**src/rtl/ntt_scheduler.sv**
```systemverilog
// Round-robin owner selection and per-polynomial sequencing for the shared NTT engine.
// Only control flows through here; the polynomial muxes follow grant/poly_idx.
module ntt_scheduler #(
  parameter int NUM_REQ = 3,
  parameter int LEN_W   = 2,
  parameter int TIMEOUT = 4096,
  parameter int WD_W    = 13
) (
  input  logic                     clk,
  input  logic                     reset,
  input  logic [NUM_REQ-1:0]       req,
  input  logic [NUM_REQ*LEN_W-1:0] req_len,
  output logic [NUM_REQ-1:0]       grant,
  output logic [LEN_W-1:0]         poly_idx,
  output logic                     ntt_rst,
  output logic                     ntt_en,
  input  logic                     ntt_valid,
  output logic                     poly_done,
  output logic [NUM_REQ-1:0]       req_done,
  output logic                     err,
  output logic                     busy,
  output logic [2:0]               dbg_state
);

  // Handshake: req is a level held by the requester; it is sampled only in IDLE,
  // grant is one-hot for the whole burst, and req_done/err pulse once to close it.

  localparam int IDX_W = (NUM_REQ > 1) ? $clog2(NUM_REQ) : 1;

  typedef enum logic [2:0] {
    S_IDLE = 3'd0,
    S_CLR  = 3'd1,
    S_RUN  = 3'd2,
    S_CAPT = 3'd3,
    S_FIN  = 3'd4,
    S_ERR  = 3'd5
  } state_t;

  state_t             state_q, state_d;
  logic [NUM_REQ-1:0] grant_q, grant_d;
  logic [LEN_W-1:0]   idx_q, idx_d;
  logic [LEN_W-1:0]   len_q, len_d;
  logic [IDX_W-1:0]   owner_q, owner_d;
  logic [IDX_W-1:0]   rr_q, rr_d;
  logic [WD_W-1:0]    wd_q, wd_d;

  logic               found_hi, found_lo;
  logic [IDX_W-1:0]   sel_hi, sel_lo, sel_idx;
  logic [LEN_W-1:0]   sel_len;

  // Rotating priority: first request at or above the pointer, else the lowest one.
  always_comb begin
    found_hi = 1'b0;
    found_lo = 1'b0;
    sel_hi   = '0;
    sel_lo   = '0;
    for (int i = 0; i < NUM_REQ; i++) begin
      if (req[i] && !found_lo) begin
        found_lo = 1'b1;
        sel_lo   = IDX_W'(i);
      end
      if (req[i] && !found_hi && (IDX_W'(i) >= rr_q)) begin
        found_hi = 1'b1;
        sel_hi   = IDX_W'(i);
      end
    end
    sel_idx = found_hi ? sel_hi : sel_lo;
    sel_len = '0;
    for (int i = 0; i < NUM_REQ; i++) begin
      if (sel_idx == IDX_W'(i)) sel_len = req_len[i*LEN_W +: LEN_W];
    end
  end

  always_comb begin
    state_d = state_q;
    grant_d = grant_q;
    idx_d   = idx_q;
    len_d   = len_q;
    owner_d = owner_q;
    rr_d    = rr_q;
    wd_d    = wd_q;
    case (state_q)
      S_IDLE: begin
        if (|req) begin
          grant_d = NUM_REQ'(1) << sel_idx;
          owner_d = sel_idx;
          len_d   = sel_len;
          idx_d   = '0;
          state_d = S_CLR;
        end
      end
      S_CLR: begin
        wd_d    = '0;
        state_d = S_RUN;
      end
      S_RUN: begin
        wd_d = wd_q + 1'b1;
        // wd_q is zero only in the first RUN cycle, where a stale valid is ignored.
        if ((wd_q != '0) && ntt_valid) begin
          state_d = S_CAPT;
        end else if (wd_q == WD_W'(TIMEOUT - 1)) begin
          state_d = S_ERR;
        end
      end
      S_CAPT: begin
        if (idx_q == len_q) begin
          state_d = S_FIN;
        end else begin
          idx_d   = idx_q + 1'b1;
          state_d = S_CLR;
        end
      end
      S_FIN, S_ERR: begin
        grant_d = '0;
        idx_d   = '0;
        rr_d    = (owner_q == IDX_W'(NUM_REQ - 1)) ? '0 : owner_q + 1'b1;
        state_d = S_IDLE;
      end
      default: begin
        grant_d = '0;
        idx_d   = '0;
        state_d = S_IDLE;
      end
    endcase
  end

  // Outputs are decoded from the next state so they appear registered and Moore on state.
  always_ff @(posedge clk or negedge reset) begin
    if (!reset) begin
      state_q   <= S_IDLE;
      grant_q   <= '0;
      idx_q     <= '0;
      len_q     <= '0;
      owner_q   <= '0;
      rr_q      <= '0;
      wd_q      <= '0;
      ntt_rst   <= 1'b1;
      ntt_en    <= 1'b0;
      poly_done <= 1'b0;
      req_done  <= '0;
      err       <= 1'b0;
      busy      <= 1'b0;
    end else begin
      state_q   <= state_d;
      grant_q   <= grant_d;
      idx_q     <= idx_d;
      len_q     <= len_d;
      owner_q   <= owner_d;
      rr_q      <= rr_d;
      wd_q      <= wd_d;
      ntt_rst   <= (state_d == S_IDLE) || (state_d == S_CLR);
      ntt_en    <= (state_d == S_RUN);
      poly_done <= (state_d == S_CAPT);
      req_done  <= (state_d == S_FIN) ? grant_d : '0;
      err       <= (state_d == S_ERR);
      busy      <= (state_d != S_IDLE);
    end
  end

  assign grant     = grant_q;
  assign poly_idx  = idx_q;
  assign dbg_state = state_q;

endmodule

```
**config.mk**
```make
export PLATFORM = asap7
export DESIGN_NAME = ntt_scheduler
export DESIGN_NICKNAME = d
export VERILOG_FILES = /design/src/rtl/ntt_scheduler.sv
export SDC_FILE = /design/constraint.sdc
export NUM_CORES = 1
export LEC_CHECK = 0
export BUFFER_PORTS_ARGS = -buffer_cell BUFx2_ASAP7_75t_R
export CORE_MARGIN = 1.2
export CORE_UTILIZATION = 45
export CORNER = TC
export DETAILED_ROUTE_END_ITERATION = 8
export GPL_ROUTABILITY_DRIVEN = 0
export GPL_TIMING_DRIVEN = 0
export PLACE_DENSITY_LB_ADDON = 0.2
export SYNTH_ARGS = -nofsm -noshare
export SYNTH_HDL_FRONTEND = slang
export SYNTH_SLANG_ARGS = --single-unit
```
**constraint.sdc**
```tcl
# times in ps, capacitances in fF
create_clock -name clk -period 910 [get_ports clk]
set_input_delay 91 -clock clk [delete_from_list [all_inputs] [get_ports clk]]
set_output_delay 91 -clock clk [all_outputs]
set_load 1 [all_outputs]
```
### Word level (Yosys, flattened, before mapping)

Index checks and enable logic that the tools add are counted.

| storage, ports and cells | value |
|---|---|
| register bits | 35 |
| latch bits | 0 |
| bits in writable memories | 0 |
| ROM bits | 0 |
| output and inout bits | 16 |
| word-level logic and storage cells | 89 |
| memories kept | 0 |

| operators by class | value |
|---|---|
| $add $sub $neg | 3 |
| $mul | 0 |
| divide/modulo/power cells | 0 |
| magnitude comparators | 3 |
| equal/unequal tests | 17 |
| shifts and indexed selects | 1 |
| muxes and demuxes | 26 |
| bitwise logic cells | 1 |
| reductions and logical operators | 25 |

Operators with widths:

| cell | count |
|---|---|
| $pmux W13 S2 | 1 |
| $mux W2 | 9 |
| $mux W3 | 6 |
| $add A13 B1 Y13 const B | 1 |
| $eq A13 B12 Y1 const B | 1 |
| $reduce_bool A13 Y1 | 1 |
| $eq A3 B2 Y1 const B | 4 |
| $eq A3 B3 Y1 const B | 4 |
| $pmux W3 S4 | 1 |
| $logic_and A1 B1 Y1 | 8 |
| $mux W1 | 7 |
| $eq A3 B1 Y1 const B | 2 |
| $logic_not A3 Y1 | 2 |
| $pmux W2 S3 | 1 |
| $pmux W3 S2 | 1 |
| $reduce_or A3 Y1 | 2 |
| $add A2 B1 Y2 const B | 2 |
| $eq A2 B2 Y1 const B | 2 |
| $ge A1 B2 Y1 const A | 2 |
| $logic_not A1 Y1 | 4 |
| $ne A2 B2 Y1 const B | 2 |
| $reduce_or A2 Y1 | 2 |
| $reduce_and A3 Y1 | 1 |
| $reduce_bool A3 Y1 | 1 |
| 9 further kinds | 9 |

### Logic depth before layout (Yosys ltp)

Gate-level depths: netlist of run 1.

| logic depth | value |
|---|---|
| word-level depth | 16 |
| depth in mapped cells | 7 |
| gate-level depth less buffers | 5 |

### Worst setup path after synthesis of run 1

OpenSTA, ideal clock, no wires.

| timing path | value |
|---|---|
| path type | register to register |
| from | register wd_q[0] |
| to | register wd_q[12] |
| setup time | 27.5 ps |
| arrival time | 269.6 ps |
| slack | 612.9 ps |
| stages on the path, launching flop included | 7 |
| buffers on the path | 1 |
| period minus slack after synthesis | 297.1 ps |
| cell sequence | DFFASRHQNx1 BUFx6f OR5x1 OR3x2 OR3x1 OR3x1 AOI22x1 |

| on the way | value |
|---|---|
| cells in the longest elaborated chain, start to end | 2 |

Ends and longest elaborated chain:

| what | RTL line | source |
|---|---|---|
| start, declared | 45 | `logic [WD_W-1:0] wd_q, wd_d;` |
| start signal, assigned | 150 | `wd_q <= wd_d;` |
| $add A13 B1 Y13 | 97 | `wd_d = wd_q + 1'b1;` |
| $pmux W13 S2 | 82 | `case (state_q)` |

No other way between the ends.
A chain may end at the register's enable or synchronous reset.

### Worst setup path after layout of run 1

Same ends and word-level chain as after synthesis.

==> results.toml, run 1 <==
[setup_path]
endpoint_kind = "flip-flop"
cpPeakStageDelay_ps = 66
critPathLaunchType = "flip-flop"
worst-path-stages = 6
cp_top_family = "simple AND/OR/NAND/NOR gates"
ff2ff_path_depth = 6
cp_cell_sequence = "BUFx6f > OR5x1 > OR3x2 > OR3x1 > OR3x1 > AOI22x1"
cp_max_fo = 9
critical_path_required_ps = 943
critical_path_class = "reg2reg"
crit_top_cell = "OR3x1"
path_buf_inv = 1
critPathArrivalTime_ps = 344
slowest_stage = "DFFASRHQNx1"

[synth]
syn_area_um2 = 29.15
synth.top_cell.area_share = 0.4552
synth_comb_area_leader = "simple AND/OR/NAND/NOR gates"
yosys.area_share.simple = 0.2336
synth_area_leaders = "DFFASRHQNx1 46%, AO21x1 6.6%, OA21x2 6.0%"
ys_types = 37
synth_compound_area_frac = 0.2221
synth_warnings = 1
seq_area_frac_synth = 0.4552
syn_inst = 209
async_flop_share = 1.000
synth_adder_area_share = 0
ys_ff_latch = 35
avgSynthCellArea_um2 = 0.1394
synth_xor_area_frac = 0.01651
synth_ff_type = "DFFASRHQNx1"
yosysTopAreaCell = "DFFASRHQNx1"

[placement]
place_worst_setup_slack_ps = 603.8
portBuffers = 27
dp_hpwl_um = 377.6

[sta]
period_minus_slack_ps = 311.4
fmax_mhz = 3212
fin_setup_tns_ps = 0
worst_slack_ps = 598.6
tightest_slew_ps = 152.0
finalHoldViolCount = 0
setup_viol = 0
maxSlewHeadroom = 0.5250
finalMaxSlewViolations = 0
rsz0062_at_grt = "no"
period_share = 0.3422
fin_skew_ps = 5.894

[route]
vias = 2062
totalWireLength_um = 513
firstDrtPassIters = 2
wl_per_cell_um = 1.527
antenna_left = 0
drc = 0
via_per_inst = 6.137
drtIter0Drc = 42

[global_routing]
grt_usage = 0.05834
grt_pass1_vias = 1829
grt_pass1_wl_um = 836
grt_max_degree = 36
grt_overflow = 0

[floorplanning]
placementRows = 29
ios = 28
die_y_um = 10.45
die_area_um2 = 109.1
core_um2 = 62.58
start_util = 0.4657
die_w_um = 10.45

[cts]
cts_sinks = 35
htreeDepth = 2
cts_tree = "done"
clockBufferDepth = 2
cts-buffers-inserted = 5
insertion_delay_ps = 53
clock-root-buffer = "BUFx2"
holdBufCountCts = 0
cts_setup_buffers = 0
cts_resized = 0
path_clk_slew_ps = 36

[cells_and_area]
final_cell_mix = "39 x BUFx2, 35 x DFFASRHQNx1, 35 x TIEHIx1"
drive_gt1_frac = 0.3273
diodes = 0
final_common_cell = "BUFx2"
nNetsFinal = 289
n_fill_cell = 352
syn_to_final_growth_pct = 20.46
post-route-util = 0.5610

[worst_hold_path]
hold_class = "in2async"

[outcome]
status = "complete, no violations"

[power_and_ir_drop]
irDropWorstVdd_mv = 1.385
p_per_area_mw_per_mm2 = 6423
p_leak_nw = 23.85

[job]
drv_cap = 0
==> registers in the layout, summed over array words and instances (netlist names) <==
signal / flops
wd_q: 13
poly_done: 1
rr_q: 2
ntt_en: 1
ntt_rst: 1
len_q: 2
err: 1
grant: 3
dbg_state: 3
owner_q: 2
poly_idx: 2
req_done: 3
busy: 1
==> cells by family (layout without fill, tap and decap cells) <==
| kind of cell | Yosys count | count (layout) |
|---|---|---|
| AND/OR/NAND/NOR | 73 | 73 |
| AO/OA/AOI/OAI | 61 | 61 |
| buffers and inverters | 36 | 71 |
| flip-flops | 35 | 35 |
| XOR/XNOR | 3 | 3 |
| other | 1 | 35 |
==> report_power, final <==
group | internal (W) | leakage [nW] | switching [W]
clock network | 0.0000143 | 0.964 | 0.0000156
registers | 0.0000543 | 5.46 | 0.0000104
logic | 0.0000643 | 17.4 | 0.0000665
==> per-layer routing <==
layer  up-vias  part of all wire  wire length, µm  global-route usage
M7           -                 0                0                   0
M6           0                 0                0                   0
M5           0             0.043               22             0.02311
M4          21             0.062               32             0.01717
M3          86              0.46              238              0.1105
M2        1141              0.43              219              0.1355
M1         814                 -                -                   -
==> stage by stage <==
| stage | hold slack, ps | instances | instance area [µm²] | total power, W |
|---|---|---|---|---|
| 3_5_place_dp | 68.41 | 328 | 34.29 | 0.0001972 |
| 5_1_grt | 58.70 | 336 | 35.11 | 0.0002351 |
| 6_report | 58.08 | 336 | 35.11 | 0.0002255 |
| 4_1_cts | 59.05 | 336 | 35.11 | 0.0002266 |
| 2_1_floorplan | 62.60 | 243 | 30.63 | 0.0001754 |
| 3_3_place_gp | 68.45 | 328 | 34.29 | 0.0001963 |
==> path summary, 6_finish.rpt <==
path                           start           end  slack, ps
setup / recovery             wd_q[0]      wd_q[12]        599
hold / removal                 reset      grant[1]         58
setup reg to reg             wd_q[0]      wd_q[12]        599
hold reg to reg             wd_q[12]      wd_q[12]         67
max in group asynchronous      reset       ntt_rst        779
min in group clk           ntt_valid  dbg_state[1]         60
==> worst register-to-register path, stage delays in order (launching register included) <==
cell and delay [ps]:
DFFASRHQNx1 66, BUFx6f 26, OR5x1 59, OR3x2 47, OR3x1 44, OR3x1 37
AOI22x1 15
==> Yosys cell counts (2+ instances only) <==
library cell,instances
INVx1,24
OR5x1,2
AND4x1,5
NOR2x1,9
OA21x2,17
DFFASRHQNx1,35
AND2x2,9
BUFx2,7
OAI21x1,10
AO21x1,22
XNOR2x2,2
OR3x1,9
BUFx3,2
OR4x1,3
OR3x2,2
OA211x2,3
AOI21x1,2
OR2x2,8
NAND2x1,12
AND3x1,9
==> final cells by class <==
class                      count  area (µm²)  area share
buffer                        11      0.9477     0.02699
clock inverter                 1     0.07290    0.002076
tap                           58       1.691     0.04817
multi-input combinational    137       13.76      0.3920
inverter                      25       1.123     0.03198
tie                           35       1.531     0.04360
timing repair buffer          27       1.968     0.05606
sequential                    35       13.27      0.3779
clock buffer                   7      0.7436     0.02118
No activity file was read; power rests on OpenSTA's default activity.
==> run 2: changes to the inputs <==
Clock period 910 ps to 260 ps, I/O delays scaled along.
==> run 2 against run 1 <==
  * The run now ends with negative setup slack unresolved
  * Worst hold slack got worse by 48 ps
  * Power increased to 3.6 times the previous value
  * Design area increased by 4.9%
  * Critical path type unchanged
  * Wire length increased by 2.9%
==> results.toml, run 2 (synthesis gave the netlist of run 1 again) <==
[cells_and_area]
diodes = 0
drive_gt1_frac = 0.3776
n_fill_cell = 370
largest_reg_flops = 13
seq_area_um2 = 13.27
finalNonFillerCells = 352
final_cell_mix = "38 x BUFx2, 35 x DFFASRHQNx1, 35 x TIEHIx1"
top_register = "wd_q"
syn_to_final_growth_pct = 26.37
multi_input_area_um2 = 13.84
final_common_cell = "BUFx2"
nNetsFinal = 306

[power_and_ir_drop]
p_total_w = 0.0008122
irDropWorstVdd_mv = 5.024
p_per_area_mw_per_mm2 = 22050
p_leak_nw = 27.40

[global_routing]
grt_pass1_vias = 1884
grt_overflow = 0
grt_usage = 0.05853
grt_max_degree = 36
grt_pass1_wl_um = 841

[setup_path]
critPathArrivalTime_ps = 318
critical_path_required_ps = 295
cp_max_fo = 7
rr_endpoint = "wd_q[11]"
r2r_slack_ps = -24
ff2ff_path_depth = 7
critPathLaunchType = "flip-flop"
critical_path_class = "reg2reg"
endpoint_kind = "flip-flop"
reg2reg_from = "wd_q[1]"

[cts]
clock-root-buffer = "BUFx2"
path_clk_slew_ps = 32
htreeDepth = 2
cts_tree = "done"
cts_sinks = 35
clockBufferDepth = 2
cts-buffers-inserted = 5
insertion_delay_ps = 52

[placement]
placedCellCount = 328
portBuffers = 27
dp_hpwl_um = 374.8

[sta]
finalHoldViolCount = 0
period_minus_slack_ps = 283.6
finalMaxSlewViolations = 0
maxSlewHeadroom = 0.4887
setup_viol = 6
tightest_slew_ps = 163.6
rsz0062_at_grt = "yes"
fin_hold_ws_ps = 10.45
period_share = 1.091
fin_skew_ps = 4.933
fmax_mhz = 3525
worst_slack_ps = -23.65

[floorplanning]
die_area_um2 = 109.1
die_w_um = 10.45
start_util = 0.4657
die_y_um = 10.45
placementRows = 29
ios = 28
core_um2 = 62.58

[route]
vias = 2154
totalWireLength_um = 528
via_per_inst = 6.119
firstDrtPassIters = 4
drtIter0Drc = 48
drc = 0
antenna_left = 0
wl_per_cell_um = 1.500

[job]
drv_cap = 0

[worst_hold_path]
hold_class = "in2async"

[outcome]
violations = "negative setup slack"
status = "finished with violations"
## run 2: worst max path at each step
| stage | startpoint | cells after the start | slack (ps) | to |
|---|---|---|---|---|
| 3_3_place_gp | wd_q[6] | 5 | -42 | wd_q[12] |
| 6_report | wd_q[1] | 7 | -24 | wd_q[11] |
| 2_1_floorplan | wd_q[1] | 6 | -33 | wd_q[12] |
| 4_1_cts | wd_q[0] | 7 | -28 | wd_q[11] |
| 5_1_grt | wd_q[2] | 6 | -31 | wd_q[11] |
| 3_5_place_dp | wd_q[6] | 5 | -43 | wd_q[12] |
## run 2: final cells by class
| type | instances | share of cell area |
|---|---|---|
| Buffer | 10 | 0.02296 |
| Multi-Input combinational cell | 137 | 0.3757 |
| Sequential cell | 35 | 0.3603 |
| Tap cell | 58 | 0.04592 |
| Clock buffer | 7 | 0.02019 |
| Timing Repair Buffer | 45 | 0.1017 |
| Tie cell | 35 | 0.04157 |
| Inverter | 25 | 0.03167 |
## run 2: power by group
group | switching (W) | internal, W
sequential | 0.0000322 | 0.000190
combinational | 0.000244 | 0.000247
clock | 0.0000502 | 0.0000485
## run 2: metrics by stage
step / setup slack (ps) / TNS (ps) / cell area (µm²) / utilization
5_1_grt: -31.14 / -118.7 / 36.83 / 0.5885
6_report: -23.65 / -73.98 / 36.83 / 0.5885
4_1_cts: -28.24 / -106.3 / 35.91 / 0.5739
2_1_floorplan: -33.28 / -50.10 / 30.65 / -
3_3_place_gp: -42.45 / -124.1 / 34.31 / 0.5482
3_5_place_dp: -43.37 / -137.9 / 34.31 / 0.5482
## run 2: critical path, stage by stage (launching register included)
cell and delay [ps]:
DFFASRHQNx1 61, BUFx3 27, OR5x1 47, OR3x2 40
OR3x1 35, BUFx6f 21, OAI21x1 11, OA21x2 23
## run 2: per-layer routing
layer	GRT usage	routed length (µm)
M2	0.1413	223
M3	0.1088	248
M4	0.01535	35
M5	0.02198	22
M6	0	0
M7	0	0
## run 2: repair_timing
action	4_1_cts	5_1_grt
endpoints found under the hold margin	11	0
setup endpoints to repair	10	13
pin swaps	6	5
setup buffers	7	9
resized for setup	3	6
hold buffers	2	0
==> run 3: changes to the inputs <==
Settings changed: RECOVER_POWER from default to 25, SETUP_SLACK_MARGIN from default to 50.0.
==> run 3 against run 2 <==
  * The flow still finishes with violations (negative setup slack)
  * Combinational power grew 34%
  * Sequential share of layout area decreased by 3.5 points
  * Design area grew 11%
  * Largest power group unchanged
==> results.toml, run 3 (synthesis gave the netlist of run 1 again) <==
[route]
antenna_left = 0
drtIter0Drc = 60
vias = 2292
m3WireLength_um = 267
wl_m4_um = 51
firstDrtPassIters = 3
wl_per_cell_um = 1.547
via_per_inst = 6.145
wl_m2_um = 236
totalWireLength_um = 577
drc = 0

[floorplanning]
placementRows = 29
start_util = 0.4657
die_area_um2 = 109.1
ios = 28
die_y_um = 10.45
die_w_um = 10.45
core_um2 = 62.58

[sta]
finalMaxSlewViolations = 0
fmax_mhz = 3421
fin_skew_ps = 4.960
period_share = 1.124
maxSlewHeadroom = 0.5116
finalHoldViolCount = 0
period_minus_slack_ps = 292.3
tightest_slew_ps = 156.3
worst_slack_ps = -32.32
setup_viol = 7
rsz0062_at_grt = "yes"

[cells_and_area]
finalNonFillerCells = 373
diodes = 0
top_register = "wd_q"
final_common_cell = "BUFx2"
final_cell_mix = "36 x BUFx2, 35 x DFFASRHQNx1, 35 x TIEHIx1"
largest_reg_flops = 13
drive_gt1_frac = 0.4476
nNetsFinal = 326
syn_to_final_growth_pct = 39.82

[placement]
place_worst_setup_slack_ps = -41.95
placedCellCount = 328
portBuffers = 27
dp_hpwl_um = 380.8

[global_routing]
grt_max_degree = 36
grt_pass1_wl_um = 921
grt_usage = 0.06459
grt_overflow = 0
grt_pass1_vias = 2015

[setup_path]
critical_path_class = "reg2reg"
critPathArrivalTime_ps = 324
critical_path_required_ps = 292
cp_max_fo = 5
critPathLaunchType = "flip-flop"
endpoint_kind = "flip-flop"

[cts]
insertion_delay_ps = 52
cts_sinks = 35
cts-buffers-inserted = 5
cts_tree = "done"
path_clk_slew_ps = 32
clockBufferDepth = 2
htreeDepth = 2
clock-root-buffer = "BUFx2"

[outcome]
status = "finished with violations"
violations = "negative setup slack"

[job]
drv_cap = 0

[worst_hold_path]
hold_class = "in2reg"

[power_and_ir_drop]
p_leak_nw = 33.45
irDropWorstVdd_mv = 6.555
p_per_area_mw_per_mm2 = 24130
run 3: timing repair:
action	4_1_cts	5_1_grt
setup buffers	22	11
hold buffers	2	0
pin swaps	20	19
cloned	1	1
gates resized for setup	28	14
endpoints found under the setup margin	33	35
hold endpoints to repair	9	0
run 3: final cells by class:
type	instances	area [µm²]
Timing Repair Buffer	64	6.065
Multi-Input combinational cell	137	14.76
Fill cell	336	21.83
Tap cell	58	1.691
Sequential cell	35	13.27
Buffer	11	1.458
Clock buffer	8	0.7873
Inverter	25	1.196
Tie cell	35	1.531
run 3: power breakdown:
group / internal [W] / switching (W)
registers: 0.000190 / 0.0000344
clock network: 0.0000489 / 0.0000504
logic: 0.000370 / 0.000289
total: 0.000609 / 0.000374
run 3: critical path: stages (launching register included):
cell         delay [ps]
DFFASRHQNx1          62
BUFx3                26
OR5x1                56
OR3x2                40
OR3x1                38
OR3x1                34
AOI22x1              15
run 3: worst paths after layout:
path,from,endpoint,slack [ps],cells after the start
setup / recovery,wd_q[1],wd_q[12],-32,6
hold / removal,req_len[5],len_q[1],13,3
setup reg to reg,wd_q[1],wd_q[12],-32,6
hold reg to reg,wd_q[12],wd_q[12],69,1
max in group asynchronous,reset,ntt_rst,177,2
min in group asynchronous,reset,req_done[2],14,2
run 3: per-stage QoR:
step           hold slack [ps]  power (W)  area, µm²  utilization  TNS, ps
6_report                 12.59  0.0009835      40.75       0.6512   -121.3
5_1_grt                  8.402   0.001023      40.75       0.6512   -160.3
4_1_cts                  11.03  0.0009220      39.05       0.6240   -100.8
3_5_place_dp             55.96  0.0007141      34.82       0.5564   -81.54
3_3_place_gp             55.66  0.0007110      34.82       0.5564   -79.37
2_1_floorplan          -0.6676  0.0006390      31.16            -   -48.18
run 3: metal layers:
metal,share of wire,global-route usage
M2,0.41,0.1534
M3,0.46,0.1206
M4,0.088,0.01863
M5,0.036,0.02425
M6,0,0
M7,0,0
